[config.mk]
export PLATFORM = asap7
export DESIGN_NAME = flash_word_fetch
export DESIGN_NICKNAME = d
export VERILOG_FILES = /design/src/rtl/flash_word_fetch.sv
export SDC_FILE = /design/constraint.sdc
export NUM_CORES = 1
export LEC_CHECK = 0
export BUFFER_PORTS_ARGS = -buffer_cell BUFx2_ASAP7_75t_R
export CAP_MARGIN = 40
export CORE_ASPECT_RATIO = 0.8
export CORE_MARGIN = 0.5
export CORE_UTILIZATION = 45
export CORNER = BC
export DETAILED_ROUTE_END_ITERATION = 8
export PLACE_DENSITY = 0.69
export SLEW_MARGIN = 20
export SYNTH_ARGS = -nofsm -noshare
export SYNTH_HDL_FRONTEND = slang
export SYNTH_SLANG_ARGS = --single-unit
[constraint.sdc]
# times in ps, capacitances in fF
create_clock -name clk -period 420 [get_ports clk]
set_input_delay 63 -clock clk [delete_from_list [all_inputs] [get_ports clk]]
set_output_delay 63 -clock clk [all_outputs]
set_load 5 [all_outputs]
[src/rtl/flash_word_fetch.sv]
// Word fetch bridge in front of the qspi_flash byte streamer. Little-endian bytes are packed into words.
// A small prefetch FIFO serves sequential requests. Any other request restarts the flash stream.
module flash_word_fetch #(
   parameter int unsigned FIFO_DEPTH    = 2,
   parameter logic [23:0] BOOT_ADDR     = 24'h000000,
   parameter bit          BOOT_PREFETCH = 1'b1
) (
   input  logic        clk,
   input  logic        rst,
   input  logic        req_valid,
   input  logic [23:0] req_addr,
   output logic        req_ready,
   output logic        resp_valid,
   output logic [31:0] resp_data,
   output logic [23:0] flash_addr,
   output logic        flash_do_read,
   input  logic        flash_setup_done,
   input  logic        flash_data_ready,
   input  logic [7:0]  flash_data
);

   localparam int unsigned     PTR_W    = (FIFO_DEPTH > 1) ? $clog2(FIFO_DEPTH) : 1;
   localparam int unsigned     CNT_W    = $clog2(FIFO_DEPTH + 1);
   localparam logic [PTR_W-1:0] PTR_LAST = PTR_W'(FIFO_DEPTH - 1);
   localparam logic [CNT_W-1:0] CNT_FULL = CNT_W'(FIFO_DEPTH);
   localparam logic [CNT_W-1:0] CNT_ZERO = CNT_W'(0);

   typedef enum logic [1:0] {
      WAIT_SETUP = 2'd0,
      RESTART    = 2'd1,
      IDLE       = 2'd2,
      WAIT_WORD  = 2'd3
   } state_t;

   state_t           state_r;
   logic [23:0]      head_addr_r;
   logic [23:0]      fill_addr_r;
   logic [23:0]      target_r;
   logic [1:0]       lane_r;
   logic [CNT_W-1:0] count_r;
   logic             stream_active_r;
   logic             pending_r;
   logic [23:0]      byte_buf_r;
   logic [31:0]      fifo_mem_r [FIFO_DEPTH];
   logic [PTR_W-1:0] rd_ptr_r;
   logic [PTR_W-1:0] wr_ptr_r;

   logic [23:0] req_aligned_s;
   logic        fifo_hit_s;
   logic        fill_hit_s;
   logic        miss_s;
   logic        cap_s;
   logic        word_done_s;
   logic [31:0] word_s;
   logic [23:0] byte_buf_next_s;
   logic        fill_now_s;
   logic        stash_s;
   logic        push_s;
   logic        overflow_s;

   function automatic logic [PTR_W-1:0] ptr_inc(input logic [PTR_W-1:0] p);
      if (p == PTR_LAST) begin
         return {PTR_W{1'b0}};
      end else begin
         return p + PTR_W'(1'b1);
      end
   endfunction

   // Classify an accepted request against the FIFO head and the word being assembled
   always_comb begin
      req_aligned_s = req_addr & 24'hFFFFFC;
      fifo_hit_s    = 1'b0;
      fill_hit_s    = 1'b0;
      miss_s        = 1'b0;
      if ((state_r == IDLE) && req_valid && req_ready) begin
         if ((count_r != CNT_ZERO) && (req_aligned_s == head_addr_r)) begin
            fifo_hit_s = 1'b1;
         end else if ((count_r == CNT_ZERO) && stream_active_r && (req_aligned_s == fill_addr_r)) begin
            fill_hit_s = 1'b1;
         end else begin
            miss_s = 1'b1;
         end
      end else begin
         fifo_hit_s = 1'b0;
         fill_hit_s = 1'b0;
         miss_s     = 1'b0;
      end
   end

   // Byte capture and word assembly; bytes are ignored while flash_do_read is low
   always_comb begin
      cap_s           = flash_do_read && flash_data_ready;
      word_done_s     = cap_s && (lane_r == 2'd3);
      word_s          = {flash_data, byte_buf_r};
      byte_buf_next_s = byte_buf_r;
      case (lane_r)
         2'd0:    byte_buf_next_s[7:0]   = flash_data;
         2'd1:    byte_buf_next_s[15:8]  = flash_data;
         2'd2:    byte_buf_next_s[23:16] = flash_data;
         default: byte_buf_next_s        = byte_buf_r;
      endcase
      // A fill hit landing on the completing word is answered directly
      fill_now_s = fill_hit_s && word_done_s;
      stash_s    = (state_r == IDLE) && word_done_s && !miss_s && !fill_now_s;
      push_s     = stash_s && ((count_r != CNT_FULL) || fifo_hit_s);
      overflow_s = stash_s && !push_s;
   end

   // Control FSM, prefetch FIFO and registered fetch/flash outputs
   always_ff @(posedge clk or negedge rst) begin
      if (!rst) begin
         state_r         <= WAIT_SETUP;
         head_addr_r     <= 24'h000000;
         fill_addr_r     <= 24'h000000;
         target_r        <= 24'h000000;
         lane_r          <= 2'd0;
         count_r         <= CNT_ZERO;
         stream_active_r <= 1'b0;
         pending_r       <= 1'b0;
         byte_buf_r      <= 24'h000000;
         fifo_mem_r      <= '{default: 32'h00000000};
         rd_ptr_r        <= {PTR_W{1'b0}};
         wr_ptr_r        <= {PTR_W{1'b0}};
         req_ready       <= 1'b0;
         resp_valid      <= 1'b0;
         resp_data       <= 32'h00000000;
         flash_addr      <= 24'h000000;
         flash_do_read   <= 1'b0;
      end else begin
         resp_valid <= 1'b0;
         case (state_r)
            WAIT_SETUP: begin
               req_ready     <= 1'b0;
               flash_do_read <= 1'b0;
               if (flash_setup_done) begin
                  if (BOOT_PREFETCH) begin
                     target_r  <= BOOT_ADDR & 24'hFFFFFC;
                     pending_r <= 1'b0;
                     state_r   <= RESTART;
                  end else begin
                     state_r <= IDLE;
                  end
               end
            end
            RESTART: begin
               req_ready       <= 1'b0;
               flash_addr      <= target_r;
               flash_do_read   <= 1'b1;
               head_addr_r     <= target_r;
               fill_addr_r     <= target_r;
               lane_r          <= 2'd0;
               count_r         <= CNT_ZERO;
               rd_ptr_r        <= {PTR_W{1'b0}};
               wr_ptr_r        <= {PTR_W{1'b0}};
               stream_active_r <= 1'b1;
               pending_r       <= 1'b0;
               state_r         <= pending_r ? WAIT_WORD : IDLE;
            end
            IDLE: begin
               req_ready <= 1'b1;
               if (miss_s) begin
                  target_r      <= req_aligned_s;
                  pending_r     <= 1'b1;
                  flash_do_read <= 1'b0;
                  req_ready     <= 1'b0;
                  state_r       <= RESTART;
               end else begin
                  if (fifo_hit_s) begin
                     resp_valid  <= 1'b1;
                     resp_data   <= fifo_mem_r[rd_ptr_r];
                     rd_ptr_r    <= ptr_inc(rd_ptr_r);
                     head_addr_r <= head_addr_r + 24'd4;
                  end else if (fill_now_s) begin
                     resp_valid  <= 1'b1;
                     resp_data   <= word_s;
                     head_addr_r <= head_addr_r + 24'd4;
                     fill_addr_r <= fill_addr_r + 24'd4;
                  end else if (fill_hit_s) begin
                     req_ready <= 1'b0;
                     state_r   <= WAIT_WORD;
                  end
                  if (cap_s) begin
                     lane_r     <= lane_r + 2'd1;
                     byte_buf_r <= byte_buf_next_s;
                  end
                  if (push_s) begin
                     fifo_mem_r[wr_ptr_r] <= word_s;
                     wr_ptr_r             <= ptr_inc(wr_ptr_r);
                     fill_addr_r          <= fill_addr_r + 24'd4;
                  end
                  // FIFO full: drop the word and park the stream until the next restart
                  if (overflow_s) begin
                     flash_do_read   <= 1'b0;
                     stream_active_r <= 1'b0;
                  end
                  if (push_s && !fifo_hit_s) begin
                     count_r <= count_r + CNT_W'(1);
                  end else if (!push_s && fifo_hit_s) begin
                     count_r <= count_r - CNT_W'(1);
                  end
               end
            end
            WAIT_WORD: begin
               req_ready <= 1'b0;
               if (cap_s) begin
                  lane_r     <= lane_r + 2'd1;
                  byte_buf_r <= byte_buf_next_s;
               end
               if (word_done_s) begin
                  resp_valid  <= 1'b1;
                  resp_data   <= word_s;
                  head_addr_r <= head_addr_r + 24'd4;
                  fill_addr_r <= fill_addr_r + 24'd4;
                  state_r     <= IDLE;
               end
            end
            default: begin
               req_ready     <= 1'b0;
               flash_do_read <= 1'b0;
               state_r       <= WAIT_SETUP;
            end
         endcase
      end
   end

endmodule

# After elaboration in Yosys (flattened, before gate mapping)
# Index checks and enable logic that the tools add are counted.
[word_totals]
output_inout_bits = 59
register_bits = 229
input_bits = 37
word_cells = 180
[op_classes]
add_sub_neg = 7
magnitude_cmp = 3
mux = 80
n_bitwise = 3
n_reduce_logical = 45
eq_ne = 24
[ops]
columns = ["op", "count"]
rows = [
  ["$mux W24", 13],
  ["$mux W32", 8],
  ["$pmux W24 S3", 2],
  ["$pmux W24 S2", 2],
  ["$bwmux W64", 1],
  ["$pmux W32 S2", 1],
  ["$add A24 B3 Y24 const B", 2],
  ["$eq A24 B24 Y1", 2],
  ["$demux W32 S1", 1],
  ["$mux W1", 28],
  ["$mux W8", 3],
  ["$mux W2", 11],
  ["$ne A3 B3 Y1 const B", 7],
  ["$reduce_and A3 Y1", 7],
  ["$logic_and A1 B1 Y1", 16],
  ["$ne A2 B2 Y1 const B", 8],
  ["$pmux W1 S2", 5],
  ["$reduce_and A5 Y1", 2],
  ["$eq A2 B2 Y1 const B", 4],
  ["$pmux W2 S4", 1],
  ["$reduce_and A4 Y1", 2],
  ["$reduce_bool A2 Y1", 4],
  ["$logic_not A2 Y1", 3],
  ["$pmux W1 S3", 2],
  ["other kinds (16)", 27],
]

# Longest topological paths before layout
# Gate-level depths: netlist of the first run.
[depth]
ltp_word = 16
ltp_mapped = 10
depth_no_buf = 6

# Worst setup path after synthesis of the first run
# Ideal clock, no wire load.
[synth_path]
path_kind = "input to register"
start = "input req_addr[8]"
end = "register resp_data[5]"
path_slack_ps = 153.4
n_path_buf = 3
setup_time_ps = 15.2
t_required_ps = 404.8
stages = 9
arrival_time_ps = 251.4
path_cell_list = "BUFx3 -> AND2x2 -> OR5x1 -> OR4x2 -> BUFx3 -> BUFx3 -> OA21x2 -> OA211x2 -> AOI21x1"
[synth_between]
elab_chain_cells = 8
word_cells_on_any_way = 19
cone_classes = "eq/ne (4); mux (11); reduce/logical (4)"
[synth_rtl]
columns = ["item", "line_no", "rtl"]
rows = [
  ["start: declaration", "11", "input logic [23:0] req_addr,"],
  ["$eq A24 B24 Y1", "78", "end else if ((count_r == CNT_ZERO) && stream_active_r && (req_aligned_s == fill_addr_r)) begin"],
  ["$logic_and A1 B1 Y1", "78", ""],
  ["$mux W1", "78", ""],
  ["$mux W1", "76", "if ((count_r != CNT_ZERO) && (req_aligned_s == head_addr_r)) begin"],
  ["$mux W1", "75", "if ((state_r == IDLE) && req_valid && req_ready) begin"],
  ["$logic_and A1 B1 Y1", "103", "fill_now_s = fill_hit_s && word_done_s;"],
  ["$ne A3 B3 Y1 (no source line)", "n/a", ""],
  ["$reduce_and A4 Y1 (no source line)", "n/a", ""],
  ["end signal: assignment", "170", "resp_data <= fifo_mem_r[rd_ptr_r];"],
  ["end signal: assignment", "175", "resp_data <= word_s;"],
  ["end signal: assignment", "211", "resp_data <= word_s;"],
  ["end: declaration", "14", "output logic [31:0] resp_data,"],
]
# Several ways; a longest one is shown, not always the timed one. The select of a mux whose other input is x is not followed.
# A chain may end at the register's enable or synchronous reset.

# Worst setup path in the final report of the first run
[layout_path]
start = "register head_addr_r[10]"
end = "register fifo_mem_r[46] (netlist name)"
[layout_between]
elab_chain_cells = 9
word_cells_on_any_way = 17
cone_classes = "eq/ne (1); mux (6); bitwise (1); reduce/logical (9)"
[layout_rtl]
columns = ["item", "line_no", "rtl"]
rows = [
  ["start: declaration", "36", "logic [23:0] head_addr_r;"],
  ["start signal: assignment", "149", "head_addr_r <= target_r;"],
  ["start signal: assignment", "172", "head_addr_r <= head_addr_r + 24'd4;"],
  ["start signal: assignment", "176", "head_addr_r <= head_addr_r + 24'd4;"],
  ["$eq A24 B24 Y1 *", "76", ""],
  ["$logic_and A1 B1 Y1 *", "76", ""],
  ["$mux W1", "76", ""],
  ["$mux W1", "75", ""],
  ["$logic_not A1 Y1 / $logic_and A1 B1 Y1 (equally long branches)", "104, 103", ""],
  ["$logic_and A1 B1 Y1 / $logic_not A1 Y1 (equally long branches)", "104", "stash_s = (state_r == IDLE) && word_done_s && !miss_s && !fill_now_s;"],
  ["$logic_and A1 B1 Y1", "104", ""],
  ["$logic_and A1 B1 Y1", "105", "push_s = stash_s && ((count_r != CNT_FULL) || fifo_hit_s);"],
  ["$reduce_and A3 Y1 (no source line) *", "n/a", ""],
  ["end signal: indexed assignment", "187", "fifo_mem_r[wr_ptr_r] <= word_s;"],
  ["end: declaration", "44", "logic [31:0] fifo_mem_r [FIFO_DEPTH];"],
]
# Mark *: on every way between the ends. The rest lies on a longest branch, timed or not.

==> results of run 1 <==
==> final cells by class <==
cell class	instances	area (um^2)	share of cell area (%)
multi-input combinational	891	97.64	44.96
clock buffer	17	4.841	2.229
timing repair buffer	118	9.929	4.571
clock inverter	6	0.7436	0.3424
inverter	148	6.488	2.987
tap	138	4.024	1.853
tie	223	9.754	4.491
sequential	221	83.78	38.57
==> worst paths after layout <==
path / end
worst min-delay path: resp_data[13]
worst max-delay path: fifo_mem_r[46]
min in group clk: byte_buf_r[18]
worst max register to register: fifo_mem_r[46]
max in group asynchronous: target_r[9]
worst min register to register: fifo_mem_r[35]
==> routing by layer <==
| metal | wire (um) | part of all wire [%] | GRT usage, % |
|---|---|---|---|
| M2 | 1827 | 38 | 31.14 |
| M4 | 599 | 12 | 2.481 |
| M7 | 0 | 0 | 0 |
| M3 | 2293 | 48 | 23.19 |
| M6 | 1 | 0.021 | 0 |
| M5 | 87 | 1.8 | 1.413 |
==> per-stage QoR <==
step	setup WS [ps]	hold slack (ps)	area (um^2)	utilization, %	std cells
2_1_floorplan	153.4	36.90	207.4	-	1606
3_3_place_gp	56.22	38.06	210.7	48.38	1736
3_5_place_dp	58.21	38.50	211.6	48.58	1739
4_1_cts	72.62	4.815	217.2	49.86	1762
5_1_grt	56.41	5.661	217.2	49.86	1762
6_report	61.88	4.395	217.2	49.86	1762
==> registers in the layout (all words and copies together), names as in the netlist <==
name,count
state_r,2
flash_addr,22
count_r,2
byte_buf_r,24
req_ready,1
resp_valid,1
target_r,22
stream_active_r,1
rd_ptr_r,1
fill_addr_r,22
resp_data,32
lane_r,2
wr_ptr_r,1
fifo_mem_r,64
head_addr_r,22
flash_do_read,1
pending_r,1
==> Yosys cell counts (14+ instances only) <==
library cell | number | area (um^2)
AND3x1 | 82 | 7.173
AND2x2 | 42 | 3.674
OR3x1 | 58 | 5.074
AO211x2 | 27 | 6.299
OAI22x1 | 15 | 2.187
NOR2x1 | 48 | 4.199
INVx1 | 147 | 6.430
AO32x1 | 20 | 2.333
BUFx3 | 24 | 2.100
OR4x1 | 21 | 2.143
BUFx2 | 92 | 6.707
AOI21x1 | 91 | 10.61
OR2x2 | 14 | 1.225
OA21x2 | 129 | 13.17
OAI21x1 | 23 | 2.683
XOR2x2 | 29 | 4.651
NAND2x1 | 29 | 2.537
OA211x2 | 38 | 4.432
AO21x1 | 109 | 9.535
AND4x1 | 37 | 3.776
DFFASRHQNx1 | 221 | 83.78
==> cells by family (layout without fill, tap and decap cells) <==
logic type	count (synthesis)	count (layout)	synth area share, %
other	2	223	0.04424
DFF	221	221	42.37
and+or+nand+nor	349	349	16.23
buffers and inverters	271	289	8.207
AOI/OAI and AO/OA	497	497	29.48
xor gates and xnor gates	45	45	3.672
==> power breakdown <==
part	internal, uW	leakage, uW	switching [uW]
Combinational	743	0.0839	813
Clock	334	0.00527	304
Sequential	1190	0.0266	311
Total	2260	0.116	1430
==> critical path, stage by stage (launching register included) <==
cell and delay [ps]:
DFFASRHQNx1 66, AND2x2 28, OR5x1 34, OR4x2 40, OAI21x1 54, NAND2x2 69, AOI21x1 23
==> metrics.md, run 1 <==
| Metric | Value |
|---|---|
| Rel. slew slack | 47.39% |
| Nets | 1,654 |
| Bufs on Longest Clock Path | 3 |
| CTS Buf Count | 14 |
| Area grow syn2layout | 9.844% |
| Htree depth | 1 |
| DR iter-0 viols | 416 |
| Die width | 24.44 um |
| Clk slew on worst S/H paths | 15 ps |
| Drt via density | 8.381 |
| Least-Margin Pin Slew | 168.4 ps |
| Fmax | 2792 MHz |
| Gr ovfl total | 0 |
| Clock root cell | BUFx8 |
| First-pass GRT wire length | 7221 um |
| Largest net degree at the start of global routing | 70 |
| Vias | 14.77k |
| Worst-Skew Late Latency | 64 ps |
| GR Util All Layers | 11.87% |
| Leakage power | 0.1159 uW |
| CTS sink cnt | 221 |
| Yosys warns | 1 |
| Register bit total from synthesis | 221 |
| Worst Path Required | 465 ps |
| Crit path max fanout | 33 |
| Reg2reg start | head_addr_r[10] |
| Final wirelength | 4809 um |
| Commonest cells after routing, fill and taps aside | DFFASRHQNx1 (221), TIEHIx1 (221), INVx1 (147), OA21x2 (129), AO21x1 (109) |
| Crit path time final | 358.1 ps |
| Dpl hpwl | 3097 um |
| Avg Cell Area, Syn | 0.1428 um^2 |
| Max Clock Skew | 6.089 ps |
| Setup TNS | 0 ps |
| Core area | 435.6 um^2 |
| Total power | 3693 uW |
| Die Area | 482.6 um^2 |
| Post-cts sizing count | 0 |
| Synth Instances | 1,385 |
| Peak VDD IR | 4.740 mV |
| Global placement routability congestion | 0.5867 |
| Setup repair bufs after CTS | 0 |
| Setup-failing EPs final | 0 |
| Fraction of layout instances using a drive strength above 1 | 27.59% |
| Initial Util | 45.39% |
| DR WL/cell | 2.729 um |
| RSZ-0062 raised after global routing | false |
| Final Max Slew Viols | 0 |
| Status | complete, no violations |
| Startpoint Class | flop |
| Synthesized area | 197.7 um^2 |
| I/O pins | 96 |
| Critical path class | flop to flop |
| Final ANT Viol Nets | 0 |
| CP Launch Point | head_addr_r[10] |
| Distinct cells, synth | 41 |
| Final Hold Fails | 0 |
| Die height | 19.75 um |
| R2r setup slk | 62 ps |
| Ys async rst share | 100.0% |
| Post-CTS Hold Fix Bufs | 0 |
| Sequential area share after synthesis | 42.37% |
| Number of iterations in the first detailed-routing pass | 4 |
| CTS tree | built |
| Fillers | 2,186 |
| Count of standard-cell rows | 69 |
| Vias in the first global route | 12.78k |
| PortBufs | 91 |
| CP Capture Type | flop |
| Power per cell area | 17,000 nW/um^2 |
| DRC | 0 |
| Reg2Reg Depth | 6 |
| Crit share post-route | 85.27% |
| ANT cells | 0 |
| Hold Path Class | primary input to async pin |
| Crit path DAT | 403 ps |
| Max-cap violations | 0 |
| Main flop type after synthesis | DFFASRHQNx1 |
Note: power is estimated with default switching activity, not from simulation.
==> inputs of run 2 (changes only) <==
ABC_AREA = 1   (was unset)
BUFFER_PORTS_ARGS = unset   (was -buffer_cell BUFx2_ASAP7_75t_R)
DONT_BUFFER_PORTS = 1   (was unset)
PLACE_DENSITY = 0.67   (was 0.69)
==> run 2 against run 1 <==
Via count fell by 15%. Cell area fell by 1.5%. Sequential cell count did not move. Fmax rose by 1.2%. Cell count rose by 1.0%. Setup slack improved by 4.2 ps. Sequential share of layout area rose by 0.58 points. Critical path type unchanged. Critical endpoint is now target_r[23]. Largest cell class unchanged.
==> metrics.md, run 2 <==
| Metric | Value |
|---|---|
| Ys async rst share | 100.0% |
| Cell taking the most area after synthesis | DFFASRHQNx1 |
| Setup TNS | 0 ps |
| Fraction of layout instances using a drive strength above 1 | 14.17% |
| Crit share post-route | 84.27% |
| Biggest regs | fifo_mem_r x64, resp_data x32, byte_buf_r x24 |
| Gr ovfl total | 0 |
| Initial Util | 45.87% |
| Setup-failing EPs final | 0 |
| Rel. slew slack | 27.60% |
| Leakage power | 0.1094 uW |
| DR WL M3 | 1688 um |
| Part of the power in registers | 37.2% |
| Final ANT Viol Nets | 0 |
| Crit path DAT | 405 ps |
| Comb pwr share | 44.0% |
| Final Max Slew Viols | 0 |
| Setup repair bufs after CTS | 0 |
| Vias in the first global route | 11.06k |
| Crit path max fanout | 40 |
| DR iter-0 viols | 318 |
| Synth area leaders | DFFASRHQNx1 (43%), OAI21x1 (12%), NAND2x1 (8.8%), NOR2x1 (7.0%), AO21x1 (6.8%) |
| Area grow syn2layout | 9.424% |
| Reg with most FFs | fifo_mem_r |
| Routed M2 length | 1606 um |
| Core area | 426.3 um^2 |
| Crit path to | target_r[23] |
| Final wirelength | 3760 um |
| Clock power share | 18.8% |
| Vias | 12.51k |
| ANT cells | 0 |
| CP Launch Point | state_r[1] |
| Htree depth | 1 |
| Die width | 24.31 um |
| Net Switching | 1450 uW |
| Hold slack | 2.159 ps |
| Avg Cell Area, Syn | 0.1374 um^2 |
| Most common cell in the synthesized netlist | DFFASRHQNx1 |
| DRC | 0 |
| Largest register FFs | 64 |
| CTS sink cnt | 221 |
| Die Area | 477.5 um^2 |
| Bufs on Longest Clock Path | 3 |
| I/O pins | 96 |
| Share of Yosys cell area claimed by the top area cell type | 42.84% |
| First-pass GRT wire length | 5893 um |
| Commonest cells after routing, fill and taps aside | DFFASRHQNx1 (221), TIEHIx1 (221), INVx1 (203), OAI21x1 (199), NAND2x1 (195) |
| Drt via density | 7.028 |
| Max Clock Skew | 7.091 ps |
| Peak VDD IR | 4.252 mV |
| Clk slew on worst S/H paths | 13 ps |
| Distinct cells, synth | 37 |
| RR Endpoint | target_r[23] |
| Yosys warns | 1 |
| PortBufs | 0 |
| Core Util, Final | 50.19% |
| CTS Buf Count | 14 |
| Reg2reg start | state_r[1] |
| Dpl hpwl | 2646 um |
| DR WL/cell | 2.112 um |
| Power per cell area | 15,820 nW/um^2 |
| Global placement routability congestion | 0.5654 |
| Worst-Skew Late Latency | 64 ps |
| Largest net degree at the start of global routing | 157 |
| Critical path class | flop to flop |
| CP Capture Type | flop |
| Crit path time final | 353.9 ps |
| Register bit total from synthesis | 221 |
| Final Hold Fails | 0 |
| Sequential area share after synthesis | 42.84% |
| Synth Instances | 1,423 |
| Max-cap violations | 0 |
| Reg2Reg Depth | 10 |
| GR Util All Layers | 9.524% |
| Internal power | 1936 uW |
| Die height | 19.65 um |
| Status | complete, no violations |
| Sw frac | 42.82% |
| Synthesized area | 195.5 um^2 |
| Worst Path Required | 471 ps |
| Post-synth top cells | DFFASRHQNx1 (221), INVx1 (203), OAI21x1 (199) |
| CTS tree | built |
| Least-Margin Pin Slew | 231.7 ps |
| Number of iterations in the first detailed-routing pass | 4 |
| Main flop type after synthesis | DFFASRHQNx1 |
| Hold Path Class | primary input to flop |
| Startpoint Class | flop |
| R2r setup slk | 66 ps |
| DR WL M4 | 378 um |
| Fmax | 2825 MHz |
| Nets | 1,674 |
| Count of standard-cell rows | 68 |
| RSZ-0062 raised after global routing | false |
| Clock root cell | BUFx8 |
==> run 2: changes by cell type after synthesis, sizes merged, moves of 42 or more <==
cell	delta
AOI21	-81
NAND2	+195
AND3	-66
NOR2	+115
AO21	+42
OR3	-58
OAI21	+176
BUF	-48
OA21	-94
INV	+57
==> run 2: cell type report <==
type,instances,area (um^2)
tie,223,9.754
fill,2243,212.3
sequential,221,83.78
multi-input combinational,920,95.83
clock inverter,1,0.07290
tap,136,3.966
timing repair buffer,52,6.211
inverter,205,9.010
clock buffer,22,5.351
==> run 2: worst min path at each step <==
stage	start	end	slack, ps	depth (start not counted)
2_1_floorplan	resp_data[0]	resp_data[0]	37	1
3_3_place_gp	resp_data[31]	resp_data[31]	38	1
3_5_place_dp	resp_data[2]	resp_data[2]	38	1
4_1_cts	flash_data[3]	fifo_mem_r[27]	0.01	1
5_1_grt	req_addr[12]	target_r[12]	0.02	2
6_report	req_addr[6]	target_r[6]	2	2
==> run 2: cells by family (layout without fill, tap and decap cells) <==
| family | after synthesis | in the layout | synth area share [%] |
|---|---|---|---|
| xor gates and xnor gates | 67 | 67 | 5.510 |
| buffers and inverters | 280 | 280 | 8.135 |
| AOI/OAI and AO/OA | 399 | 399 | 21.38 |
| other | 2 | 223 | 0.04474 |
| DFF | 221 | 221 | 42.84 |
| and+or+nand+nor | 454 | 454 | 22.08 |
==> run 2: worst max-delay path, stage by stage (launching register included) <==
cell and delay [ps]:
DFFASRHQNx1 65, NOR2x2 39, AND3x2 40, INVx1 22, NOR2x2 18, NAND2x1 12
NAND2x2 16, NAND2x1 10, BUFx6f 20, NAND2x1 33, OAI21x1 12
==> run 2: timing repair <==
action,CTS,global route
hold endpoints to repair,75,49
hold buffers,10,12
resized for setup,0,0
==> run 2: through the flow <==
step	instance area [um^2]	instances	worst slack, ps	power [uW]
after floorplan	205.2	1644	153.8	2626
after global placement	204.8	1727	89.20	2714
after detailed placement	205.9	1732	83.13	2744
after CTS	212.0	1765	80.27	3384
after global routing	214.0	1780	61.61	3504
final	214.0	1780	66.07	3385
==> run 2: power by group through the flow <==
| stage | sequential [uW] | clock, uW | combinational [uW] |
|---|---|---|---|
| 6_report | 1260 | 635 | 1490 |
| 4_1_cts | 1260 | 645 | 1480 |
| 2_1_floorplan | 1220 | 0 | 1410 |
| 5_1_grt | 1280 | 666 | 1560 |
| 3_5_place_dp | 1280 | 0 | 1470 |
| 3_3_place_gp | 1270 | 0 | 1440 |
==> run 2: layer usage <==
layer | up-vias | global-route usage (%) | share of wire [%]
M1 | 4668 | - | -
M6 | 0 | 0 | 0.027
M5 | 2 | 1.378 | 2.3
M2 | 7114 | 25.95 | 43
M4 | 86 | 2.325 | 10
M7 | - | 0 | 0
M3 | 639 | 17.37 | 45
==> inputs of run 3 (changes only) <==
clock period = 364 ps   (was 420 ps; I/O delays follow)
==> run 3 against run 2 <==
Critical endpoint is now resp_data[19]. Critical path depth grew 1. Combinational power grew 14%. Fmax grew 15%. Highest routed layer is now M5. Largest power group unchanged.
==> metrics.md, run 3 (synthesis results as in run 2) <==
| Metric | Value |
|---|---|
| Hold path depth | 2 |
| Crit path max fanout | 22 |
| Vias | 12.60k |
| Final ANT Viol Nets | 0 |
| Die height | 19.65 um |
| Final wirelength | 3777 um |
| RSZ-0062 raised after global routing | false |
| Clock power share | 19.7% |
| Gr ovfl total | 0 |
| Power per cell area | 18,400 nW/um^2 |
| Die width | 24.31 um |
| Hold Path Class | primary input to flop |
| Final Cell Area | 213.6 um^2 |
| Max Clock Skew | 7.595 ps |
| Initial Util | 45.87% |
| Clk slew on worst S/H paths | 15 ps |
| Least-Margin Pin Slew | 229.3 ps |
| Fillers | 2,183 |
| Sw frac | 43.04% |
| Number of iterations in the first detailed-routing pass | 4 |
| Nets | 1,678 |
| Drt via density | 7.057 |
| Final Hold Fails | 0 |
| Worst path cell trace | XOR2x1 > NAND2x1 > NOR2x1 > NAND2x2 > NOR3x2 > NOR2x2 > AOI21x1 > AOI21x1 > BUFx3 > NAND2x1 > OAI21x1 |
| Largest net degree at the start of global routing | 153 |
| Count of standard-cell rows | 68 |
| RR Endpoint | resp_data[19] |
| Vias in the first global route | 11.33k |
| Worst-Skew Late Latency | 65 ps |
| DRC | 0 |
| Area post-placement | 204.8 um^2 |
| I/O pins | 96 |
| Crit share post-route | 84.78% |
| Net Switching | 1692 uW |
| Final Max Slew Viols | 0 |
| First-pass GRT wire length | 5949 um |
| CTS sink cnt | 221 |
| Delay of the slowest critical-path stage | 64 ps |
| Reg with most FFs | fifo_mem_r |
| Fraction of layout instances using a drive strength above 1 | 14.43% |
| Hold Path Origin | flash_data[3] |
| Core area | 426.3 um^2 |
| Biggest regs | fifo_mem_r x64, resp_data x32, byte_buf_r x24 |
| Reg2reg start | head_addr_r[13] |
| Peak VDD IR | 4.697 mV |
| Multi-input logic area | 95.83 um^2 |
| ANT cells | 0 |
| Max-cap violations | 0 |
| Global placement routability congestion | 0.5779 |
| Worst Path Required | 411 ps |
| Internal power | 2238 uW |
| DR iter-0 viols | 342 |
| Bufs on Longest Clock Path | 3 |
| PortBufs | 0 |
| Clock root cell | BUFx8 |
| Die Area | 477.5 um^2 |
| Setup TNS | 0 ps |
| Critical path class | flop to flop |
| Area grow syn2layout | 9.245% |
| Comb pwr share | 43.3% |
| CTS tree | built |
| Largest register FFs | 64 |
| Part of the power in registers | 37.0% |
| DR WL/cell | 2.116 um |
| Worst Hold End | fifo_mem_r[27] |
| Crit path DAT | 356 ps |
| Dpl hpwl | 2614 um |
| Fmax | 3241 MHz |
| R2r setup slk | 55 ps |
| Crit path time final | 308.6 ps |
| Setup-failing EPs final | 0 |
| Rel. slew slack | 28.34% |
| GR Util All Layers | 9.636% |
| CTS Buf Count | 14 |
| Status | complete, no violations |
| CP Capture Type | flop |
| Htree depth | 1 |
| Leakage power | 0.1087 uW |
| Slowest cell on the critical path | DFFASRHQNx1 |
| Commonest cells after routing, fill and taps aside | DFFASRHQNx1 (221), TIEHIx1 (221), INVx1 (203), OAI21x1 (199), NAND2x1 (195) |
| Reg2Reg Depth | 11 |
| Startpoint Class | flop |
| FF+latch area | 83.78 um^2 |
run 3: changes by cell type in the layout (fill, tap and decap cells not counted), moves of 2 or more:
cell,before,now
BUFx2,25,32
BUFx16f,16,13
BUFx12,1,3
BUFx6f,12,10
run 3: cell type report:
type	count	area share, %
Multi-Input combinational cell	920	44.86
Sequential cell	221	39.22
Tie cell	223	4.566
Inverter	205	4.218
Clock buffer	21	2.573
Timing Repair Buffer	56	2.546
Tap cell	136	1.856
Clock inverter	3	0.1638
run 3: worst max-delay path: cells and delay by family (launching register included):
kind / cells / cell delay, ps
AOI/OAI and AO/OA: 3 / 52
xor gates and xnor gates: 1 / 25
buffers and inverters: 1 / 39
DFF: 1 / 64
and+or+nand+nor: 6 / 94
run 3: worst max path at each step:
| stage | from | end | slack (ps) |
|---|---|---|---|
| floorplan | head_addr_r[16] | fill_addr_r[2] | 101 |
| global placement | state_r[1] | fill_addr_r[22] | 69 |
| detailed placement | state_r[1] | fill_addr_r[22] | 62 |
| CTS | state_r[1] | fill_addr_r[22] | 59 |
| global route | head_addr_r[2] | resp_data[19] | 44 |
| finish | head_addr_r[13] | resp_data[19] | 55 |
run 3: power groups by stage:
stage	Combinational, uW	Sequential, uW	Clock, uW
2_1_floorplan	1620	1410	0
3_3_place_gp	1650	1470	0
3_5_place_dp	1670	1480	0
4_1_cts	1700	1460	783
5_1_grt	1780	1480	807
6_report	1700	1450	774
run 3: layer usage:
metal	vias up	part of all wire [%]	routed length, um	global-route usage, %
M3	669	45	1694	17.65
M5	0	2.3	86	1.412
M7	-	0	0	0
M4	86	9.5	357	1.770
M1	4677	-	-	-
M6	0	0	0	0
M2	7164	43	1638	26.70
run 3: what timing repair did:
| item | in CTS | in global routing |
|---|---|---|
| setup buffers | 0 | 0 |
| setup endpoints to repair | 0 | 0 |
| hold buffers | 32 | 1 |
| hold endpoints to repair | 182 | 7 |
run 3: stage by stage:
stage                     hold slack, ps  utilization, %  setup slack, ps  std cells  total power (uW)
after detailed placement           38.17           48.05            61.88       1727              3146
final                              3.142           50.11            55.41       1785              3930
after global routing              0.3711           50.11            43.95       1785              4066
after CTS                          2.119           50.02            58.77       1783              3943
after floorplan                    36.92               -            101.5       1644              3030
after global placement             37.76           48.05            68.77       1727              3125
